`config.mk`:
```
export PLATFORM = asap7
export DESIGN_NAME = handshake_rx
export DESIGN_NICKNAME = d
export VERILOG_FILES = /design/src/rtl/handshake_rx.sv
export SDC_FILE = /design/constraint.sdc
export NUM_CORES = 1
export LEC_CHECK = 0
export ABC_AREA = 1
export ABC_CLOCK_PERIOD_IN_PS = 220
export BUFFER_PORTS_ARGS = -buffer_cell BUFx2_ASAP7_75t_R
export CAP_MARGIN = 40
export CORE_MARGIN = 1
export CORE_UTILIZATION = 50
export CORNER = TC
export DETAILED_ROUTE_END_ITERATION = 10
export GPL_TIMING_DRIVEN = 0
export PLACE_DENSITY = 0.79
export SETUP_SLACK_MARGIN = 10.0
export SLEW_MARGIN = 20
export SYNTH_ARGS = -nofsm -noshare
export SYNTH_HDL_FRONTEND = slang
export SYNTH_SLANG_ARGS = --single-unit
export TNS_END_PERCENT = 50
```
`constraint.sdc`:
```
# times in ps, capacitances in fF
create_clock -name i_clk -period 220 [get_ports i_clk]
set_clock_uncertainty 5 [all_clocks]
set_input_delay 33 -clock i_clk [delete_from_list [all_inputs] [get_ports i_clk]]
set_output_delay 33 -clock i_clk [all_outputs]
set_load 2 [all_outputs]
```
`src/rtl/handshake_rx.sv`:
```
// Destination side of a four-phase req/ack crossing: synchronizes the request level,
// captures the sender's word, offers it on valid/ready, then returns a level acknowledge.
module handshake_rx #(
  parameter int DW    = 32,
  parameter int NSYNC = 2
) (
  input  logic          i_clk,
  input  logic          i_reset_n,
  input  logic          i_req,
  input  logic [DW-1:0] i_data,
  output logic          o_ack,
  output logic          o_valid,
  input  logic          i_ready,
  output logic [DW-1:0] o_data,
  output logic          o_err
);

  typedef enum logic [1:0] {
    IDLE = 2'd0,
    HOLD = 2'd1,
    ACK  = 2'd2
  } state_t;

  state_t           state_reg;
  logic [NSYNC-1:0] sync_reg;
  logic             req_s;
  logic             req_d_reg;

  // Request synchronizer; stage 0 is the only flop that samples the foreign level.
  always_ff @(posedge i_clk) begin
    if (!i_reset_n) begin
      sync_reg <= '0;
    end else begin
      sync_reg <= {sync_reg[NSYNC-2:0], i_req};
    end
  end

  assign req_s = sync_reg[NSYNC-1];

  always_ff @(posedge i_clk) begin
    if (!i_reset_n) begin
      state_reg <= IDLE;
      req_d_reg <= 1'b0;
      o_ack     <= 1'b0;
      o_valid   <= 1'b0;
      o_data    <= '0;
      o_err     <= 1'b0;
    end else begin
      req_d_reg <= req_s;
      o_err     <= 1'b0;
      case (state_reg)
        IDLE: begin
          if (req_s) begin
            o_data    <= i_data;
            o_valid   <= 1'b1;
            state_reg <= HOLD;
          end
        end
        HOLD: begin
          // Edge-detected so a request that stays low flags the violation only once.
          if (req_d_reg && !req_s) begin
            o_err <= 1'b1;
          end
          if (i_ready) begin
            o_valid   <= 1'b0;
            o_ack     <= 1'b1;
            state_reg <= ACK;
          end
        end
        ACK: begin
          if (!req_s) begin
            o_ack     <= 1'b0;
            state_reg <= IDLE;
          end
        end
        default: begin
          o_ack     <= 1'b0;
          o_valid   <= 1'b0;
          state_reg <= IDLE;
        end
      endcase
    end
  end

endmodule

```
### Word level (Yosys, flattened, before mapping)

Cells that the tools add are included.

| word-level totals | value |
|---|---|
| register bits after elaboration | 40 |
| bits in latches | 0 |
| bits in writable memories | 0 |
| memory bits (read-only) | 0 |
| input port bits | 36 |
| output and inout bits | 35 |
| word-level logic and storage cells | 33 |
| memories kept | 0 |

| operators by class | value |
|---|---|
| add/subtract/negate cells | 0 |
| multiply operators | 0 |
| div/mod/pow operators | 0 |
| $lt $le $gt $ge | 0 |
| equal/unequal tests | 5 |
| shift-type cells | 0 |
| multiplexer cells | 11 |
| bitwise operators | 2 |
| reduce and logical (&&, ||, !) cells | 8 |

Operators with widths:

| operator | number |
|---|---|
| 3-bit AND reduction | 3 |
| 2-bit 2-to-1 mux | 3 |
| 2-bit != test, second input constant | 3 |
| 1-bit one-hot mux with 3 select lines | 2 |
| 2-bit one-hot mux with 3 select lines | 1 |
| 1-bit 2-to-1 mux | 5 |
| 2-bit AND reduction | 2 |
| 2-bit by 1-bit equality test with 1-bit output, second input constant | 1 |
| 2-bit equality test, second input constant | 1 |
| 2-bit zero test | 1 |
| 1-bit NOT | 2 |
| 1-bit logical AND | 1 |
| 1-bit zero test | 1 |

### Depth between registers and ports, before layout

| logic depth | value |
|---|---|
| word-level depth | 3 |
| depth in mapped cells | 5 |
| gate-level depth less buffers | 4 |

### Worst setup path before layout

Ideal clock, no wire load.

| timing | value |
|---|---|
| path type | reg2reg |
| start | register state_reg[0] |
| end | register o_data[0] |
| library setup time | 21.3 ps |
| data arrival time | 168.7 ps |
| setup slack | 25.1 ps |
| cell stages (with the launch flop) | 6 |
| buffers on the path | 1 |
| period minus slack after synthesis | 194.9 ps |
| path through | DFFHQNx1 > NAND2x2 > NOR2x2 > BUFx4f > NAND2x1 > AOI21x1 |

| between the ends | value |
|---|---|
| cells in the longest elaborated chain, start to end | 2 |

Ends and longest elaborated chain:

| element | line | RTL |
|---|---|---|
| start: declaration | 24 | `state_t state_reg;` |
| start signal: assignment | 42 | `state_reg <= IDLE;` |
| start signal: assignment | 56 | `state_reg <= HOLD;` |
| start signal: assignment | 67 | `state_reg <= ACK;` |
| 2-bit zero test | 51 | `case (state_reg)` |
| 2-bit AND reduction (no line) | n/a |  |
| end signal: assignment | 54 | `o_data <= i_data;` |
| end: declaration | 14 | `output logic [DW-1:0] o_data,` |

No other way between the ends.
A chain may end at the register's enable or synchronous reset.

### Final worst setup path

| timing | value |
|---|---|
| start | register state_reg[0] |
| end | register o_data[1] |

The elaborated chain is that of the path after synthesis.

==> impl_metrics.tcl <==
set metrics [dict create \
    dr_wl_m3_um 228 \
    hold_start "i_data[14]" \
    cp.required_ps 253 \
    drt_iter0_drc 15 \
    ios 71 \
    slew_viol_final 0 \
    path_buf_inv 1 \
    cp-startpoint "state_reg[0]" \
    worstReg2RegStart "state_reg[0]" \
    p_int_uw 326 \
    dpl_worst_slack_ps 11.0 \
    clockBufferDepth 2 \
    drt-m2-wl_um 189 \
    die_w_um 9.35 \
    status "finished, final reports clean" \
    clock.fmax_mhz 4940 \
    grt_pass1_wl_um 869 \
    crit_path_top_delay_cell "DFFHQNx1" \
    portBuffers 70 \
    wl_m4_um 59 \
    synth_area_leaders "DFFHQNx1, AOI21x1, OAI21x1" \
    synthCells 211 \
    routedWlPerCell_um 1.36 \
    clk_latency_ps 53 \
    cpPeakStageDelay_ps 69 \
    synthToLayoutAreaGrowth_pct 38.1 \
    swShare_pct 26.3 \
    final-setup-viol-count 0 \
    dpl.hpwl_um 364 \
    synth_fp_nets 247 \
    fin_crit_ps 202 \
    grt_pass1_vias 2100 \
    diodes 0 \
    synth.avg_cell_area_um2 0.128 \
    drc 0 \
    synth_seq_cells 40 \
    final.period_utilization_pct 92.0 \
    yosysTopAreaCellShare_pct 43.1 \
    routabilityCongestion 0.527 \
    path_cells "NAND2x2, NOR2x2, BUFx4f, NAND2x1, AOI21x1" \
    ys_types 15 \
    critical_path.top_delay_family "flip-flops" \
    seq_power_share_pct 50.9 \
    tightest_slew_ps 64.9 \
    core_um2 51.2 \
    row_count 26 \
    critPathLaunchType "flip-flop" \
    nets 362 \
    antenna_left 0 \
    grt_max_degree 13 \
    worst_slack_ps 17.7 \
    yosysTopAreaCell "DFFHQNx1" \
    maxCapViolations 0 \
    p_leak_nw 33.9 \
    ir_drop_mv 3.02 \
    yosysWarningCount 1 \
    largest_reg_flops 32 \
    totalWireLength_um 516 \
    die-area_um2 87.5 \
    max_slew_margin_pct 79.7 \
    root_buffer "BUFx2" \
    dr.pass1.iters 3 \
    cts.sinks 40 \
    ys_seq_area_share_pct 43.1 \
    rsz0062_at_grt "false" \
    overflow 0 \
    fin_setup_tns_ps 0 \
    drive_gt1_share_pct 40.7 \
    vias 2057 \
    htreeDepth 2 \
    start_util_pct 52.8 \
    pwr-share-clk_pct 31.6 \
    grt_util_all_layers_pct 7.78 \
    end_kind "flip-flop" \
    cts_tree "done" \
    hold_path_class "input port to flip-flop" \
    vias_per_cell 5.43 \
    arrival_ps 236 \
    p_comb_share_pct 17.5 \
    numCtsBuffers 5 \
    crit_type "flip-flop to flip-flop" \
    p_sw_uw 116 \
    netlist_area_um2 27.0 \
    finalHoldViolCount 0 \
    clk_pin_slew_ps 38 \
    path_max_fanout 10 \
    chipHeight_um 9.35 \
    p_per_area_mw_per_mm2 11900 \
]
power by group through the flow:
stage / combinational [mW] / clock, mW / sequential [mW]
floorplan: 0.0427 / 0 / 0.235
global placement: 0.0661 / 0 / 0.235
detailed placement: 0.0663 / 0 / 0.236
CTS: 0.0778 / 0.141 / 0.226
global route: 0.0814 / 0.147 / 0.226
finish: 0.0774 / 0.140 / 0.225
stage by stage:
| step | area [µm²] | power [mW] | hold slack [ps] | instances | utilization [%] |
|---|---|---|---|---|---|
| after floorplan | 27.0 | 0.278 | 32.1 | 211 | - |
| after detailed placement | 33.7 | 0.302 | 44.9 | 333 | 65.8 |
| after CTS | 37.4 | 0.444 | 7.48 | 379 | 73.0 |
| final | 37.4 | 0.443 | 8.95 | 379 | 73.0 |
| after global routing | 37.4 | 0.454 | 5.73 | 379 | 73.0 |
| after global placement | 33.7 | 0.302 | 44.0 | 333 | 65.8 |
Yosys cell counts:
cell type	number
BUFx2	5
AND2x2	1
OAI21x1	35
INVx1	42
AOI21x1	35
NOR2x1	4
DFFHQNx1	40
NAND2x2	1
BUFx3	6
OR3x1	2
AND4x1	1
BUFx4f	3
NAND2x1	34
NAND3x1	1
NOR2x2	1
metal layers:
layer | up-vias | GRT usage, % | part of all wire, %
M1 | 881 | - | -
M2 | 1034 | 14.6 | 37
M5 | 0 | 4.65 | 7.4
M3 | 103 | 14.7 | 44
M4 | 39 | 4.50 | 11
M6 | 0 | 0 | 0
M7 | - | 0 | 0
worst register-to-register path, stage by stage (launching register included):
cell	delay [ps]
DFFHQNx1	69
NAND2x2	23
NOR2x2	26
BUFx4f	34
NAND2x1	16
AOI21x1	14
final cells by class:
cell class,count,area (µm²)
fillers,272,13.8
multi-input cells,115,12.3
flip-flops and latches,40,11.7
repair buffers,108,7.90
inverters,42,1.84
well taps,52,1.52
plain buffers,14,1.24
clock buffers,8,0.889
cells in the final DEF (no fill, tap or decap), drive strengths merged:
cell type	n
OR3	2
NOR2	5
DFFHQN	40
AND2	1
NAND2	35
AOI21	35
AND4	1
OAI21	35
BUF	130
INV	42
NAND3	1
timing repair:
action                                 in CTS  in global routing
setup endpoints to repair                  27                  0
gates resized for setup                     0                  0
hold buffers                               36                  0
endpoints found under the hold margin      35                  0
setup buffers                               2                  0
cells by family after synthesis:
family | Yosys count | share of synthesized area, %
buffers and inverters | 56 | 11.4
DFF | 40 | 43.1
and+or+nand+nor | 45 | 15.3
AOI/OAI and AO/OA | 70 | 30.2
path summary, 6_finish.rpt:
path	endpoint	slack, ps	cells after the start
max reg2reg	o_data[1]	18	5
min	o_data[14]	9	4
max	o_data[1]	18	5
min reg2reg	sync_reg[1]	44	1
(Power assumes the default switching activity.)
